--- config.mk ---
export PLATFORM = asap7
export DESIGN_NAME = ternary_weight_packer_flat
export DESIGN_NICKNAME = d
export VERILOG_FILES = /design/src/rtl/ternary_weight_packer_if.sv /design/src/rtl/ternary_weight_packer.sv /design/src/flat_wrapper.sv
export SDC_FILE = /design/constraint.sdc
export NUM_CORES = 1
export LEC_CHECK = 0
export BUFFER_PORTS_ARGS = -buffer_cell BUFx4_ASAP7_75t_R
export CORE_MARGIN = 1.2
export CORE_UTILIZATION = 34
export CORNER = TC
export CTS_CLUSTER_DIAMETER = 10
export DETAILED_ROUTE_END_ITERATION = 10
export PLACE_DENSITY = 0.5
export SYNTH_ARGS = -nofsm -noshare
export SYNTH_HDL_FRONTEND = slang
export SYNTH_SLANG_ARGS = --single-unit
--- constraint.sdc ---
# times in ps, capacitances in fF
create_clock -name clk -period 490 [get_ports clk]
set_input_delay 73.5 -clock clk [delete_from_list [all_inputs] [get_ports clk]]
set_output_delay 73.5 -clock clk [all_outputs]
set_load 2 [all_outputs]
--- src/rtl/ternary_weight_packer_if.sv ---
// Stream bundle between the weight source, the ternary packer and the select array.
// Valid/ready: a beat transfers on a rising edge where valid and ready are both 1;
// a producer holds valid and data stable until that edge, and ready may not depend on valid.
interface ternary_weight_packer_if #(
  parameter int WIN_WIDTH  = 8,
  parameter int WORD_WIDTH = 200
);
  logic                   clear;
  logic [WIN_WIDTH-2:0]   threshold;
  logic                   w_valid;
  logic [WIN_WIDTH-1:0]   w_data;
  logic                   w_ready;
  logic                   out_valid;
  logic                   out_ready;
  logic [WORD_WIDTH-1:0]  weight_out;
  logic [15:0]            word_count;

  modport master (
    output clear, threshold, w_valid, w_data, out_ready,
    input  w_ready, out_valid, weight_out, word_count
  );

  modport slave (
    input  clear, threshold, w_valid, w_data, out_ready,
    output w_ready, out_valid, weight_out, word_count
  );
endinterface

--- src/rtl/ternary_weight_packer.sv ---
// Ternarises a stream of signed weights against a threshold and packs N 2-bit codes
// into one word, handed downstream through a single-entry valid/ready output register.
module ternary_weight_packer #(
  parameter int TN           = 4,
  parameter int KERNEL_SIZE  = 5,
  parameter int KERNEL_WIDTH = 2,
  parameter int WIN_WIDTH    = 8
) (
  input  logic                  clk,
  input  logic                  rst_n,
  ternary_weight_packer_if.slave bus,
  output logic                  dbg_state_o
);
  localparam int N         = TN * KERNEL_SIZE * KERNEL_SIZE;
  localparam int CNT_WIDTH = $clog2(N);
  localparam int WORD_W    = N * KERNEL_WIDTH;

  if (KERNEL_WIDTH != 2) begin : g_bad_kernel_width
    $error("ternary_weight_packer: KERNEL_WIDTH must be 2");
  end

  typedef enum logic {FILL = 1'b0, FULL = 1'b1} state_t;

  state_t                 state_q, state_d;
  logic [CNT_WIDTH-1:0]   cnt_q, cnt_d;
  logic [WORD_W-1:0]      pack_q, pack_d;
  logic [WORD_W-1:0]      out_q, out_d;
  logic                   out_valid_q, out_valid_d;
  logic [15:0]            word_count_q, word_count_d;

  logic signed [WIN_WIDTH:0] w_ext, thr_pos, thr_neg;
  logic [1:0]                code;
  logic                      accept;
  logic                      slot_free;

  // One extra bit so that -threshold and -128 both compare without overflow.
  assign w_ext   = {bus.w_data[WIN_WIDTH-1], bus.w_data};
  assign thr_pos = {2'b00, bus.threshold};
  assign thr_neg = -thr_pos;

  always_comb begin
    code = 2'b00;
    if (w_ext > thr_pos) begin
      code = 2'b01;
    end else if (w_ext < thr_neg) begin
      code = 2'b11;
    end
  end

  assign accept    = bus.w_valid && (state_q == FILL) && !bus.clear;
  assign slot_free = !out_valid_q || bus.out_ready;

  always_comb begin
    state_d      = state_q;
    cnt_d        = cnt_q;
    pack_d       = pack_q;
    out_d        = out_q;
    out_valid_d  = out_valid_q;
    word_count_d = word_count_q;

    if (bus.clear) begin
      state_d      = FILL;
      cnt_d        = '0;
      pack_d       = '0;
      out_valid_d  = 1'b0;
      word_count_d = '0;
    end else begin
      // A handoff in the same cycle overrides this and keeps out_valid high.
      if (out_valid_q && bus.out_ready) begin
        out_valid_d = 1'b0;
      end

      case (state_q)
        FILL: begin
          if (accept) begin
            pack_d[{cnt_q, 1'b0} +: 2] = code;
            if (cnt_q == CNT_WIDTH'(N - 1)) begin
              cnt_d   = '0;
              state_d = FULL;
            end else begin
              cnt_d = cnt_q + CNT_WIDTH'(1);
            end
          end
        end
        FULL: begin
          if (slot_free) begin
            out_d        = pack_q;
            out_valid_d  = 1'b1;
            word_count_d = word_count_q + 16'd1;
            pack_d       = '0;
            state_d      = FILL;
          end
        end
        default: state_d = FILL;
      endcase
    end
  end

  always_ff @(posedge clk or negedge rst_n) begin
    if (!rst_n) begin
      state_q      <= FILL;
      cnt_q        <= '0;
      pack_q       <= '0;
      out_q        <= '0;
      out_valid_q  <= 1'b0;
      word_count_q <= '0;
    end else begin
      state_q      <= state_d;
      cnt_q        <= cnt_d;
      pack_q       <= pack_d;
      out_q        <= out_d;
      out_valid_q  <= out_valid_d;
      word_count_q <= word_count_d;
    end
  end

  assign bus.w_ready    = (state_q == FILL);
  assign bus.out_valid  = out_valid_q;
  assign bus.weight_out = out_q;
  assign bus.word_count = word_count_q;
  assign dbg_state_o    = state_q;
endmodule

--- src/flat_wrapper.sv ---
// flat-port wrapper written by rule: the top's interface ports become plain ports
module ternary_weight_packer_flat 
#(
  parameter int TN           = 4,
  parameter int KERNEL_SIZE  = 5,
  parameter int KERNEL_WIDTH = 2,
  parameter int WIN_WIDTH    = 8
)
  (clk, rst_n, dbg_state_o, bus_clear, bus_threshold, bus_w_valid, bus_w_data, bus_out_ready, bus_w_ready, bus_out_valid, bus_weight_out, bus_word_count);
  ternary_weight_packer_if #(.WIN_WIDTH(WIN_WIDTH), .WORD_WIDTH((200))) bus_i ();
  input  logic clk;
  input  logic rst_n;
  output logic dbg_state_o;
  input wire logic [$bits(bus_i.clear)-1:0] bus_clear;
  input wire logic [$bits(bus_i.threshold)-1:0] bus_threshold;
  input wire logic [$bits(bus_i.w_valid)-1:0] bus_w_valid;
  input wire logic [$bits(bus_i.w_data)-1:0] bus_w_data;
  input wire logic [$bits(bus_i.out_ready)-1:0] bus_out_ready;
  output wire logic [$bits(bus_i.w_ready)-1:0] bus_w_ready;
  output wire logic [$bits(bus_i.out_valid)-1:0] bus_out_valid;
  output wire logic [$bits(bus_i.weight_out)-1:0] bus_weight_out;
  output wire logic [$bits(bus_i.word_count)-1:0] bus_word_count;
  assign bus_i.clear = bus_clear;
  assign bus_i.threshold = bus_threshold;
  assign bus_i.w_valid = bus_w_valid;
  assign bus_i.w_data = bus_w_data;
  assign bus_i.out_ready = bus_out_ready;
  assign bus_w_ready = bus_i.w_ready;
  assign bus_out_valid = bus_i.out_valid;
  assign bus_weight_out = bus_i.weight_out;
  assign bus_word_count = bus_i.word_count;
  ternary_weight_packer #(.TN(TN), .KERNEL_SIZE(KERNEL_SIZE), .KERNEL_WIDTH(KERNEL_WIDTH), .WIN_WIDTH(WIN_WIDTH)) u_core (.clk(clk), .rst_n(rst_n), .bus(bus_i), .dbg_state_o(dbg_state_o));
endmodule
==> impl_metrics.prom, run 1 <==
# TYPE chip_impl_metric gauge
chip_impl_info{name="run_status",value="finished, final reports clean"} 1
chip_impl_metric{name="synth.cell_area",unit="µm²"} 294
chip_impl_info{name="dominantRegCellSynth",value="DFFASRHQNx1_ASAP7_75t_R"} 1
chip_impl_metric{name="global_route.usage.total",unit="%"} 8.91
chip_impl_info{name="netlist_top_cells_area",value="DFFASRHQNx1_ASAP7_75t_R 55%, OA21x2_ASAP7_75t_R 7.6%, AO32x1_ASAP7_75t_R 6.3%"} 1
chip_impl_metric{name="dr_total_vias",unit=""} 20800
chip_impl_info{name="regToRegStartpoint",value="u_core.cnt_q[0]$_DFFE_PN0P_"} 1
chip_impl_metric{name="wl_m4",unit="µm"} 721
chip_impl_metric{name="post-route-period-util",unit="%"} 90.0
chip_impl_metric{name="dieArea",unit="µm²"} 1010
chip_impl_metric{name="routedWlPerCell",unit="µm"} 2.61
chip_impl_metric{name="fin_worst_skew",unit="ps"} 11.9
chip_impl_metric{name="nNetsFinal",unit=""} 2653
chip_impl_metric{name="detail_route.wirelength",unit="mm"} 7.65
chip_impl_metric{name="first_pass_iters",unit=""} 4
chip_impl_metric{name="m3WireLength",unit="mm"} 3.65
chip_impl_metric{name="dp_hpwl",unit="mm"} 5.38
chip_impl_metric{name="h-tree-depth",unit=""} 1
chip_impl_info{name="cts_tree",value="built"} 1
chip_impl_metric{name="cts_setup_buffers",unit=""} 0
chip_impl_info{name="netlist.top_cell.by_area",value="DFFASRHQNx1_ASAP7_75t_R"} 1
chip_impl_metric{name="drt_iter0_drc",unit=""} 527
chip_impl_metric{name="fp.dieH",unit="µm"} 31.8
chip_impl_metric{name="reg2reg_slack",unit="ps"} 49
chip_impl_metric{name="grt-ovfl-total",unit=""} 0
chip_impl_info{name="slowest_stage",value="DFFASRHQNx1_ASAP7_75t_R"} 1
chip_impl_metric{name="cp.arrival",unit="ps"} 528
chip_impl_info{name="critical_path.top_delay_family",value="simple AND/OR/NAND/NOR gates"} 1
chip_impl_metric{name="worst_skew_pair.late_latency",unit="ps"} 103
chip_impl_metric{name="pwr_density_cell",unit="nW/µm²"} 6510
chip_impl_info{name="rsz0062_at_grt",value="no"} 1
chip_impl_metric{name="synth.ff_latch_count",unit=""} 425
chip_impl_metric{name="maxSlewHeadroom",unit="%"} 18.0
chip_impl_metric{name="viasPerCell",unit=""} 7.13
chip_impl_metric{name="max_freq",unit="MHz"} 2270
chip_impl_metric{name="syn_inst",unit=""} 2024
chip_impl_metric{name="crit_path_max_fanout",unit=""} 19
chip_impl_info{name="min_path_type",value="primary input to flip-flop"} 1
chip_impl_metric{name="count_of_buffers_from_port_buffering",unit=""} 238
chip_impl_metric{name="grt_first_pass_wirelength",unit="mm"} 11.3
chip_impl_metric{name="std_cell_rows",unit=""} 108
chip_impl_metric{name="clk_pin_slew_worst_setup_hold_paths",unit="ps"} 16
chip_impl_metric{name="grt_pass1_vias",unit=""} 18800
chip_impl_metric{name="io-pin-count",unit=""} 239
chip_impl_metric{name="remaining_drc_errors",unit=""} 0
chip_impl_metric{name="synth_area_per_cell",unit="µm²"} 0.145
chip_impl_metric{name="grt_start_max_net_pins",unit=""} 90
chip_impl_metric{name="hold_viol_final",unit=""} 0
chip_impl_metric{name="seq_area_frac_synth",unit="%"} 54.9
chip_impl_info{name="hold_start",value="bus_w_valid"} 1
chip_impl_metric{name="tightest_slew",unit="ps"} 262
chip_impl_metric{name="minimum_clock_period",unit="ps"} 441
chip_impl_metric{name="cp_num_buf_inv",unit=""} 0
chip_impl_metric{name="dieWidth",unit="µm"} 31.8
chip_impl_metric{name="ant_nets",unit=""} 0
chip_impl_metric{name="timing.setup.tns",unit="ps"} 0
chip_impl_metric{name="detail_route.wirelength.m2",unit="mm"} 3.07
chip_impl_metric{name="utilization",unit="%"} 41.2
chip_impl_info{name="timing.rr.end",value="u_core.pack_q[28]$_DFFE_PN0P_"} 1
chip_impl_info{name="critical_path.startpoint_type",value="flip-flop"} 1
chip_impl_metric{name="numClockSinks",unit=""} 425
chip_impl_info{name="ys_top_cells_by_count",value="425 x DFFASRHQNx1_ASAP7_75t_R, 411 x INVx1_ASAP7_75t_R, 220 x OA21x2_ASAP7_75t_R"} 1
chip_impl_metric{name="cts-root-to-sink-buffers",unit=""} 3
chip_impl_metric{name="yosysTopAreaCellShare",unit="%"} 54.9
chip_impl_metric{name="syn2layout_area_growth",unit="%"} 20.0
chip_impl_metric{name="ys_warn_count",unit=""} 1
chip_impl_info{name="yosys.cell_count.top_type",value="DFFASRHQNx1_ASAP7_75t_R"} 1
chip_impl_metric{name="timing.critical_path.required",unit="ps"} 577
chip_impl_metric{name="setup_viol",unit=""} 0
chip_impl_metric{name="leakagePower",unit="nW"} 257
chip_impl_info{name="crit_path_cell_trace",value="AND5x1, XNOR2x2, AND2x2, NAND2x1, NOR2x1, AO32x1"} 1
chip_impl_metric{name="antennaDiodeCount",unit=""} 0
chip_impl_metric{name="maxCapViolCount",unit=""} 0
chip_impl_info{name="worst_hold_path.endpoint",value="u_core.cnt_q[1]$_DFFE_PN0P_"} 1
chip_impl_metric{name="maxSlewViolCount",unit=""} 0
chip_impl_metric{name="final_layout_size_suffix_gt1_share",unit="%"} 29.3
chip_impl_metric{name="tritoncts_buffer_count",unit=""} 28
chip_impl_info{name="timing_worst_setup_path_type",value="flip-flop to flip-flop"} 1
chip_impl_metric{name="core_area",unit="µm²"} 855
chip_impl_info{name="critPathLaunch",value="u_core.cnt_q[0]$_DFFE_PN0P_"} 1
chip_impl_metric{name="r2r.worst_path.cells",unit=""} 6
chip_impl_metric{name="max-vdd-ir-drop",unit="mV"} 3.13
chip_impl_info{name="timing.critical_path.to_type",value="flip-flop"} 1
chip_impl_metric{name="hold_path_depth",unit=""} 2
chip_impl_info{name="root_buffer",value="BUFx8_ASAP7_75t_R"} 1
chip_impl_metric{name="async_flop_share",unit="%"} 100
chip_impl_metric{name="floorplan.initialDensity",unit="%"} 34.3
chip_impl_metric{name="unique_cell_type_count_in_the_yosys_netlist",unit=""} 35
chip_impl_metric{name="slowest_delay",unit="ps"} 98
chip_impl_metric{name="gp_congestion",unit=""} 0.550
[worst max-delay path by stage]
stage	to	slack, ps	cells past startpoint
2_1_floorplan	u_core.bus.word_count[15]$_DFFE_PN0P_	96	7
3_3_place_gp	u_core.pack_q[95]$_DFFE_PN0P_	57	9
3_5_place_dp	u_core.pack_q[103]$_DFFE_PN0P_	55	9
4_1_cts	u_core.pack_q[20]$_DFFE_PN0P_	60	6
5_1_grt	u_core.pack_q[19]$_DFFE_PN0P_	43	6
6_report	u_core.pack_q[28]$_DFFE_PN0P_	49	6
[metrics by stage]
step | hold WS [ps] | cells | total power, mW | setup WS, ps | instance area [µm²]
6_report | 9.20 | 2925 | 2.29 | 49.2 | 352
5_1_grt | 1.71 | 2925 | 2.38 | 42.6 | 352
4_1_cts | 4.97 | 2924 | 2.32 | 60.2 | 352
3_5_place_dp | 60.2 | 2869 | 1.48 | 55.3 | 340
3_3_place_gp | 59.4 | 2869 | 1.47 | 57.2 | 340
2_1_floorplan | 52.3 | 2448 | 1.22 | 96.3 | 312
[registers in the layout, indices dropped and copies added (netlist names)]
signal,cells
u_core.cnt_q,7
u_core.bus.out_valid,1
u_core.bus.word_count,16
u_core.bus.weight_out,200
u_core.dbg_state_o,1
u_core.pack_q,200
[final cells by class]
cell class / instances / area (µm²)
inverters: 411 / 18.0
multi-input cells: 1056 / 105
clock buffers: 40 / 10.1
repair buffers: 286 / 30.0
well taps: 271 / 7.90
flip-flops and latches: 425 / 161
tie cells: 425 / 18.6
fillers: 4372 / 503
clock inverters: 11 / 1.65
[layer usage]
metal / GRT usage [%] / share of wire (%)
M3: 17.8 / 48
M5: 1.39 / 2.6
M2: 21.9 / 40
M7: 0 / 0
M6: 0 / 0.052
M4: 2.53 / 9.4
[logic make-up after synthesis]
logic type	count (synthesis)	share of synthesized area, %
buf+inv	542	9.38
flops	425	54.9
xor+xnor	12	0.655
fa+ha+maj	2	0.0894
other cells	1	0.0149
compound gates	539	19.7
simple gates	503	15.3
[cell usage in the layout, fill, tap and decap left out, drive strengths merged, types with 51 or more instances in the layout]
cell type,count
DFFASRHQN,425
TIEHI,425
AND2,51
BUF,326
AO32,159
OA21,220
AO21,100
NAND2,131
INV,420
OR2,149
AND3,62
[where the power goes]
group | switching [mW] | leakage [nW] | total, mW | internal, mW
registers | 0.0345 | 64.6 | 0.850 | 0.815
logic | 0.312 | 175 | 0.606 | 0.294
clock network | 0.395 | 17.2 | 0.839 | 0.443
total | 0.742 | 257 | 2.29 | 1.55
[what timing repair did]
item | in CTS | in global routing
resized for setup | 0 | 0
hold buffers | 4 | 0
hold endpoints to repair | 62 | 0
Power figures use the tool's default switching activity.
==> run 2, diff against run 1 <==
Clock period 490 ps to 560 ps, I/O delays scaled along.
==> run 2 against run 1 <==
  * Register-to-register slack improved by 53 ps
  * Clock skew grew 0.48 ps
  * Die area did not move
  * Global-route usage hardly changed
  * Utilization fell by 0.16 points
  * Largest cell class unchanged
  * Total power fell by 12%
  * Critical endpoint is now u_core.pack_q[21]$_DFFE_PN0P_
  * Sequential power decreased by 12%
  * Design area down 0.38%
==> impl_metrics.prom, run 2 (same netlist as run 1, synthesis figures left out) <==
# TYPE chip_impl_metric gauge
chip_impl_metric{name="max_freq",unit="MHz"} 2180
chip_impl_metric{name="h-tree-depth",unit=""} 1
chip_impl_metric{name="area.sequential",unit="µm²"} 161
chip_impl_info{name="timing_worst_setup_path_type",value="flip-flop to flip-flop"} 1
chip_impl_metric{name="maxSlewHeadroom",unit="%"} 30.1
chip_impl_metric{name="power_frac_comb",unit="%"} 26.0
chip_impl_metric{name="std_cell_rows",unit=""} 108
chip_impl_metric{name="clk_pin_slew_worst_setup_hold_paths",unit="ps"} 17
chip_impl_metric{name="dieWidth",unit="µm"} 31.8
chip_impl_info{name="layout.cells.most_common_list",value="425 x DFFASRHQNx1_ASAP7_75t_R, 425 x TIEHIx1_ASAP7_75t_R, 411 x INVx1_ASAP7_75t_R"} 1
chip_impl_info{name="slowest_stage",value="DFFASRHQNx1_ASAP7_75t_R"} 1
chip_impl_metric{name="grt_start_max_net_pins",unit=""} 119
chip_impl_metric{name="numClockSinks",unit=""} 425
chip_impl_metric{name="remaining_drc_errors",unit=""} 0
chip_impl_metric{name="first_pass_iters",unit=""} 4
chip_impl_metric{name="hold_viol_final",unit=""} 0
chip_impl_metric{name="global_route.usage.total",unit="%"} 8.93
chip_impl_info{name="min_path_type",value="primary input to flip-flop"} 1
chip_impl_info{name="crit_path_cell_trace",value="AND5x1, XNOR2x2, AND2x2, NAND2x1, NOR2x1, AO32x1"} 1
chip_impl_metric{name="tritoncts_buffer_count",unit=""} 29
chip_impl_metric{name="cts.repair.resized",unit=""} 0
chip_impl_metric{name="reg2reg_slack",unit="ps"} 102
chip_impl_metric{name="cp_num_buf_inv",unit=""} 0
chip_impl_metric{name="detail_route.wirelength",unit="mm"} 7.69
chip_impl_metric{name="total_area_of_multi_input_combinational_cells",unit="µm²"} 105
chip_impl_metric{name="grt_pass1_vias",unit=""} 18500
chip_impl_metric{name="setup_viol",unit=""} 0
chip_impl_metric{name="nNetsFinal",unit=""} 2642
chip_impl_metric{name="grt_first_pass_wirelength",unit="mm"} 11.4
chip_impl_metric{name="pwr_density_cell",unit="nW/µm²"} 5780
chip_impl_metric{name="worst_skew_pair.late_latency",unit="ps"} 105
chip_impl_metric{name="count_of_buffers_from_port_buffering",unit=""} 238
chip_impl_info{name="timing.critical_path.to_type",value="flip-flop"} 1
chip_impl_metric{name="filler_cell_count",unit=""} 4316
chip_impl_metric{name="floorplan.initialDensity",unit="%"} 34.3
chip_impl_metric{name="design_power_total",unit="mW"} 2.03
chip_impl_metric{name="max-vdd-ir-drop",unit="mV"} 2.79
chip_impl_metric{name="cp.arrival",unit="ps"} 552
chip_impl_metric{name="cts-root-to-sink-buffers",unit=""} 3
chip_impl_metric{name="fin_worst_skew",unit="ps"} 12.3
chip_impl_metric{name="dr_total_vias",unit=""} 20800
chip_impl_metric{name="grt-ovfl-total",unit=""} 0
chip_impl_metric{name="crit_path_max_fanout",unit=""} 19
chip_impl_metric{name="antennaDiodeCount",unit=""} 0
chip_impl_metric{name="power.switching_fraction",unit="%"} 32.4
chip_impl_metric{name="maxCapViolCount",unit=""} 0
chip_impl_info{name="run_status",value="finished, final reports clean"} 1
chip_impl_metric{name="sequentialPowerShare",unit="%"} 36.7
chip_impl_metric{name="timing.critical_path.required",unit="ps"} 653
chip_impl_metric{name="core_area",unit="µm²"} 855
chip_impl_metric{name="maxSlewViolCount",unit=""} 0
chip_impl_metric{name="drt_iter0_drc",unit=""} 510
chip_impl_info{name="rsz0062_at_grt",value="no"} 1
chip_impl_metric{name="post-route-period-util",unit="%"} 81.8
chip_impl_info{name="critical_path.startpoint_type",value="flip-flop"} 1
chip_impl_metric{name="syn2layout_area_growth",unit="%"} 19.5
chip_impl_metric{name="gp_congestion",unit=""} 0.549
chip_impl_metric{name="dp_hpwl",unit="mm"} 5.34
chip_impl_metric{name="tightest_slew",unit="ps"} 224
chip_impl_metric{name="io-pin-count",unit=""} 239
chip_impl_info{name="critical_path.top_delay_family",value="simple AND/OR/NAND/NOR gates"} 1
chip_impl_metric{name="ant_nets",unit=""} 0
chip_impl_metric{name="viasPerCell",unit=""} 7.15
chip_impl_metric{name="routedWlPerCell",unit="µm"} 2.64
chip_impl_metric{name="final_layout_size_suffix_gt1_share",unit="%"} 29.1
chip_impl_metric{name="dieArea",unit="µm²"} 1010
chip_impl_info{name="cts_tree",value="built"} 1
chip_impl_metric{name="fp.dieH",unit="µm"} 31.8
chip_impl_metric{name="timing.setup.tns",unit="ps"} 0
chip_impl_metric{name="minimum_clock_period",unit="ps"} 458
chip_impl_metric{name="cell_internal_pwr",unit="mW"} 1.37
chip_impl_metric{name="slowest_delay",unit="ps"} 101
chip_impl_metric{name="power.net_switching",unit="µW"} 657
chip_impl_info{name="root_buffer",value="BUFx8_ASAP7_75t_R"} 1
chip_impl_metric{name="clkPwrFrac",unit="%"} 37.3
chip_impl_metric{name="leakagePower",unit="nW"} 253
[run 2: layer usage]
layer	vias up	global-route usage, %	wire, µm
M6	0	0	0
M2	12200	22.2	3180
M7	-	0	0
M5	0	1.31	173
M4	182	2.38	647
M1	7379	-	-
M3	1118	17.8	3690
[run 2: through the flow]
stage | util, % | hold slack (ps) | instance area [µm²] | setup WS [ps] | instances
global placement | 39.6 | 59.9 | 339 | 97.1 | 2858
detailed placement | 39.6 | 60.0 | 339 | 90.3 | 2858
finish | 41.0 | 16.8 | 351 | 102 | 2916
CTS | 41.0 | 11.9 | 351 | 113 | 2916
global route | 41.0 | 11.8 | 351 | 94.0 | 2916
floorplan | - | 57.3 | 312 | 158 | 2448
[run 2: power by group through the flow]
stage | Sequential [mW] | Clock, mW | Combinational, mW
after global placement | 0.759 | 0 | 0.529
after floorplan | 0.754 | 0 | 0.314
after global routing | 0.747 | 0.799 | 0.557
after detailed placement | 0.759 | 0 | 0.531
final | 0.744 | 0.757 | 0.528
after CTS | 0.744 | 0.770 | 0.534
[run 2: final cells by class]
| class | instances | share of cell area, % |
|---|---|---|
| well taps | 271 | 2.25 |
| clock inverters | 13 | 0.478 |
| repair buffers | 274 | 8.07 |
| flip-flops and latches | 425 | 45.9 |
| inverters | 411 | 5.12 |
| tie cells | 425 | 5.30 |
| clock buffers | 41 | 2.97 |
| multi-input cells | 1056 | 29.9 |
[run 2: what timing repair did]
action,in CTS,in global routing
setup buffers,0,0
hold buffers,4,0
hold endpoints to repair,55,0
[run 2: worst register-to-register path, stage delays in order (launching register included)]
cell and delay (ps):
DFFASRHQNx1_ASAP7_75t_R 101, AND5x1_ASAP7_75t_R 86, XNOR2x2_ASAP7_75t_R 57, AND2x2_ASAP7_75t_R 52, NAND2x1_ASAP7_75t_R 60, NOR2x1_ASAP7_75t_R 47, AO32x1_ASAP7_75t_R 46
[run 2: path summary, 6_finish.rpt]
check | endpoint | from | cells after the start
min in group asynchronous | u_core.pack_q[72]$_DFFE_PN0P_ | rst_n | 3
max in group asynchronous | u_core.bus.weight_out[149]$_DFFE_PN0P_ | rst_n | 4
worst min register to register | u_core.pack_q[35]$_DFFE_PN0P_ | u_core.pack_q[35]$_DFFE_PN0P_ | 1
worst min-delay path | u_core.cnt_q[1]$_DFFE_PN0P_ | bus_w_valid | 2
worst max register to register | u_core.pack_q[21]$_DFFE_PN0P_ | u_core.cnt_q[3]$_DFFE_PN0P_ | 6
worst max-delay path | u_core.pack_q[21]$_DFFE_PN0P_ | u_core.cnt_q[3]$_DFFE_PN0P_ | 6
==> run 3, diff against run 2 <==
Settings changed: ABC_AREA set to 1, PLACE_DENSITY 0.5 to 0.52.
Clock period 560 ps to 410 ps, I/O delays scaled along.
==> run 3 against run 2 <==
  * Critical path depth up 3
  * Global-route usage up 0.57 points
  * Design area rose by 7.1%
  * First-iteration DRC count is 2.2% higher
  * Clock skew decreased by 1.3 ps
  * Sequential cell count unchanged
  * Combinational power down 40%
  * Synthesized area grew 5.9%
  * Sequential share of layout area is 3.0 points lower
  * Synthesized cell count grew 11%
  * Critical endpoint is now u_core.pack_q[181]$_DFFE_PN0P_
  * Largest cell class unchanged
==> impl_metrics.prom, run 3 <==
# TYPE chip_impl_metric gauge
chip_impl_metric{name="pwr_density_cell",unit="nW/µm²"} 5480
chip_impl_info{name="final_common_cell",value="INVx1_ASAP7_75t_R"} 1
chip_impl_metric{name="async_flop_share",unit="%"} 100
chip_impl_metric{name="worst_skew_pair.late_latency",unit="ps"} 102
chip_impl_metric{name="fin_worst_skew",unit="ps"} 11.0
chip_impl_metric{name="dieArea",unit="µm²"} 1070
chip_impl_metric{name="maxSlewViolCount",unit=""} 0
chip_impl_metric{name="drt_iter0_drc",unit=""} 521
chip_impl_info{name="timing.critical_path.to_type",value="flip-flop"} 1
chip_impl_metric{name="cts-root-to-sink-buffers",unit=""} 3
chip_impl_info{name="dominantRegCellSynth",value="DFFASRHQNx1_ASAP7_75t_R"} 1
chip_impl_metric{name="setup_viol",unit=""} 0
chip_impl_info{name="cts_tree",value="built"} 1
chip_impl_info{name="critical_path.startpoint_type",value="flip-flop"} 1
chip_impl_metric{name="fp.dieH",unit="µm"} 32.6
chip_impl_metric{name="count_of_buffers_from_port_buffering",unit=""} 238
chip_impl_metric{name="detail_route.wirelength.m2",unit="mm"} 3.52
chip_impl_metric{name="detail_route.wirelength",unit="mm"} 8.70
chip_impl_metric{name="grt_start_max_net_pins",unit=""} 169
chip_impl_info{name="netlist.top_cell.by_area",value="DFFASRHQNx1_ASAP7_75t_R"} 1
chip_impl_metric{name="routedWlPerCell",unit="µm"} 2.72
chip_impl_metric{name="fin_area",unit="µm²"} 376
chip_impl_metric{name="core_area",unit="µm²"} 905
chip_impl_info{name="root_buffer",value="BUFx8_ASAP7_75t_R"} 1
chip_impl_metric{name="dieWidth",unit="µm"} 32.6
chip_impl_metric{name="syn2layout_area_growth",unit="%"} 20.8
chip_impl_info{name="run_status",value="finished, final reports clean"} 1
chip_impl_metric{name="m3WireLength",unit="mm"} 4.17
chip_impl_metric{name="max-vdd-ir-drop",unit="mV"} 4.74
chip_impl_metric{name="placed_cell_area",unit="µm²"} 361
chip_impl_metric{name="crit_path_max_fanout",unit=""} 8
chip_impl_metric{name="leakagePower",unit="nW"} 288
chip_impl_metric{name="ant_nets",unit=""} 0
chip_impl_metric{name="grt-ovfl-total",unit=""} 0
chip_impl_metric{name="minimum_clock_period",unit="ps"} 396
chip_impl_info{name="min_path_type",value="primary input to flip-flop"} 1
chip_impl_info{name="ys_top_cells_by_count",value="461 x INVx1_ASAP7_75t_R, 425 x DFFASRHQNx1_ASAP7_75t_R, 299 x AO21x1_ASAP7_75t_R"} 1
chip_impl_info{name="timing_worst_setup_path_type",value="flip-flop to flip-flop"} 1
chip_impl_metric{name="grt_pass1_vias",unit=""} 20500
chip_impl_metric{name="timing.setup.tns",unit="ps"} 0
chip_impl_metric{name="numClockSinks",unit=""} 425
chip_impl_metric{name="dp_worst_setup_slack",unit="ps"} -3.55
chip_impl_metric{name="setup_ws",unit="ps"} 13.5
chip_impl_metric{name="maxSlewHeadroom",unit="%"} 8.80
chip_impl_metric{name="wl_m4",unit="µm"} 811
chip_impl_metric{name="maxCapViolCount",unit=""} 0
chip_impl_info{name="rsz0062_at_grt",value="no"} 1
chip_impl_metric{name="holdWs",unit="ps"} 10.7
chip_impl_metric{name="filler_cell_count",unit=""} 4601
chip_impl_metric{name="grt_first_pass_wirelength",unit="mm"} 12.7
chip_impl_metric{name="dp_hpwl",unit="mm"} 6.31
chip_impl_metric{name="global_route.usage.total",unit="%"} 9.50
chip_impl_metric{name="unique_cell_type_count_in_the_yosys_netlist",unit=""} 40
chip_impl_info{name="yosys.cell_count.top_type",value="INVx1_ASAP7_75t_R"} 1
chip_impl_info{name="layout.cells.most_common_list",value="458 x INVx1_ASAP7_75t_R, 425 x DFFASRHQNx1_ASAP7_75t_R, 425 x TIEHIx1_ASAP7_75t_R"} 1
chip_impl_metric{name="tightest_slew",unit="ps"} 292
chip_impl_metric{name="h-tree-depth",unit=""} 1
chip_impl_info{name="netlist_top_cells_area",value="DFFASRHQNx1_ASAP7_75t_R 52%, AO21x1_ASAP7_75t_R 8.4%, AND3x1_ASAP7_75t_R 6.9%"} 1
chip_impl_metric{name="hold_viol_final",unit=""} 0
chip_impl_metric{name="max_freq",unit="MHz"} 2520
chip_impl_metric{name="synth_area_per_cell",unit="µm²"} 0.138
chip_impl_metric{name="io-pin-count",unit=""} 239
chip_impl_metric{name="utilization",unit="%"} 41.5
chip_impl_metric{name="timing.critical_path.required",unit="ps"} 485
chip_impl_metric{name="synth.ff_latch_count",unit=""} 425
chip_impl_metric{name="syn_inst",unit=""} 2247
chip_impl_metric{name="gp_congestion",unit=""} 0.581
chip_impl_metric{name="final_layout_size_suffix_gt1_share",unit="%"} 16.7
chip_impl_metric{name="floorplan.initialDensity",unit="%"} 34.4
chip_impl_metric{name="remaining_drc_errors",unit=""} 0
chip_impl_metric{name="post-route-period-util",unit="%"} 96.7
chip_impl_metric{name="numPlacedInstances",unit=""} 3135
chip_impl_metric{name="synth.cell_area",unit="µm²"} 311
chip_impl_metric{name="design_power_total",unit="mW"} 2.06
chip_impl_metric{name="first_pass_iters",unit=""} 4
chip_impl_metric{name="post_layout_nonfiller_instances",unit=""} 3195
chip_impl_metric{name="tritoncts_buffer_count",unit=""} 28
chip_impl_metric{name="antennaDiodeCount",unit=""} 0
chip_impl_metric{name="cp.arrival",unit="ps"} 472
chip_impl_metric{name="seq_area_frac_synth",unit="%"} 51.8
chip_impl_metric{name="viasPerCell",unit=""} 7.25
chip_impl_metric{name="yosysTopAreaCellShare",unit="%"} 51.8
chip_impl_metric{name="nNetsFinal",unit=""} 2915
chip_impl_metric{name="ys_warn_count",unit=""} 1
chip_impl_metric{name="clk_pin_slew_worst_setup_hold_paths",unit="ps"} 21
chip_impl_metric{name="std_cell_rows",unit=""} 111
chip_impl_metric{name="dr_total_vias",unit=""} 23200
==> run 3: area by class of cell <==
type	instances	area (µm²)	area share (%)
well taps	278	8.11	2.16
multi-input cells	1213	119	31.6
repair buffers	336	35.3	9.40
tie cells	425	18.6	4.95
inverters	466	20.6	5.47
clock inverters	16	3.38	0.900
flip-flops and latches	425	161	42.9
clock buffers	36	10.0	2.67
==> run 3: cell families (layout without fill, tap and decap cells) <==
| kind of cell | count (synthesis) | count (layout) | synth area share [%] |
|---|---|---|---|
| AO/OA/AOI/OAI | 576 | 576 | 19.2 |
| flip-flops | 425 | 425 | 51.8 |
| AND/OR/NAND/NOR | 632 | 632 | 18.7 |
| other | 1 | 425 | 0.0141 |
| buffers and inverters | 608 | 854 | 10.1 |
| XOR/XNOR | 5 | 5 | 0.258 |
==> run 3: worst paths after layout <==
| path | startpoint | end | slack, ps | cells past startpoint |
|---|---|---|---|---|
| worst min register to register | u_core.pack_q[28]$_DFFE_PN0P_ | u_core.pack_q[28]$_DFFE_PN0P_ | 58 | 1 |
| worst max-delay path | u_core.cnt_q[4]$_DFFE_PN0P_ | u_core.pack_q[181]$_DFFE_PN0P_ | 14 | 9 |
| max in group asynchronous | rst_n | u_core.pack_q[2]$_DFFE_PN0P_ | 313 | 4 |
| worst min-delay path | bus_out_ready | u_core.dbg_state_o$_DFF_PN0_ | 11 | 3 |
| min in group asynchronous | rst_n | u_core.pack_q[89]$_DFFE_PN0P_ | 14 | 4 |
| worst max register to register | u_core.cnt_q[4]$_DFFE_PN0P_ | u_core.pack_q[181]$_DFFE_PN0P_ | 14 | 9 |
==> run 3: power breakdown <==
group	switching, mW	internal (mW)	total (mW)
sequential	0.00365	0.692	0.695
clock	0.503	0.547	1.05
combinational	0.224	0.0904	0.315
==> run 3: metal layers <==
layer	part of all wire, %	up-vias	track usage (%)
M7	0	-	0
M6	0	0	0
M5	2.3	0	1.51
M4	9.3	196	2.28
M3	48	1469	18.9
M2	40	13300	23.8
M1	-	8188	-
==> run 3: timing repair <==
item	CTS	global route
setup buffers	0	0
endpoints found under the setup margin	0	8
hold endpoints to repair	80	5
hold buffers	5	1
==> run 3: worst max-delay path, stage by stage, from the launching register on <==
cell and delay (ps):
DFFASRHQNx1_ASAP7_75t_R 81, INVx1_ASAP7_75t_R 50, AND3x1_ASAP7_75t_R 38, NOR2x1_ASAP7_75t_R 36
BUFx3_ASAP7_75t_R 40, AND3x1_ASAP7_75t_R 24, AND2x2_ASAP7_75t_R 30, NAND2x1_ASAP7_75t_R 19
AO21x1_ASAP7_75t_R 22, AO32x1_ASAP7_75t_R 25
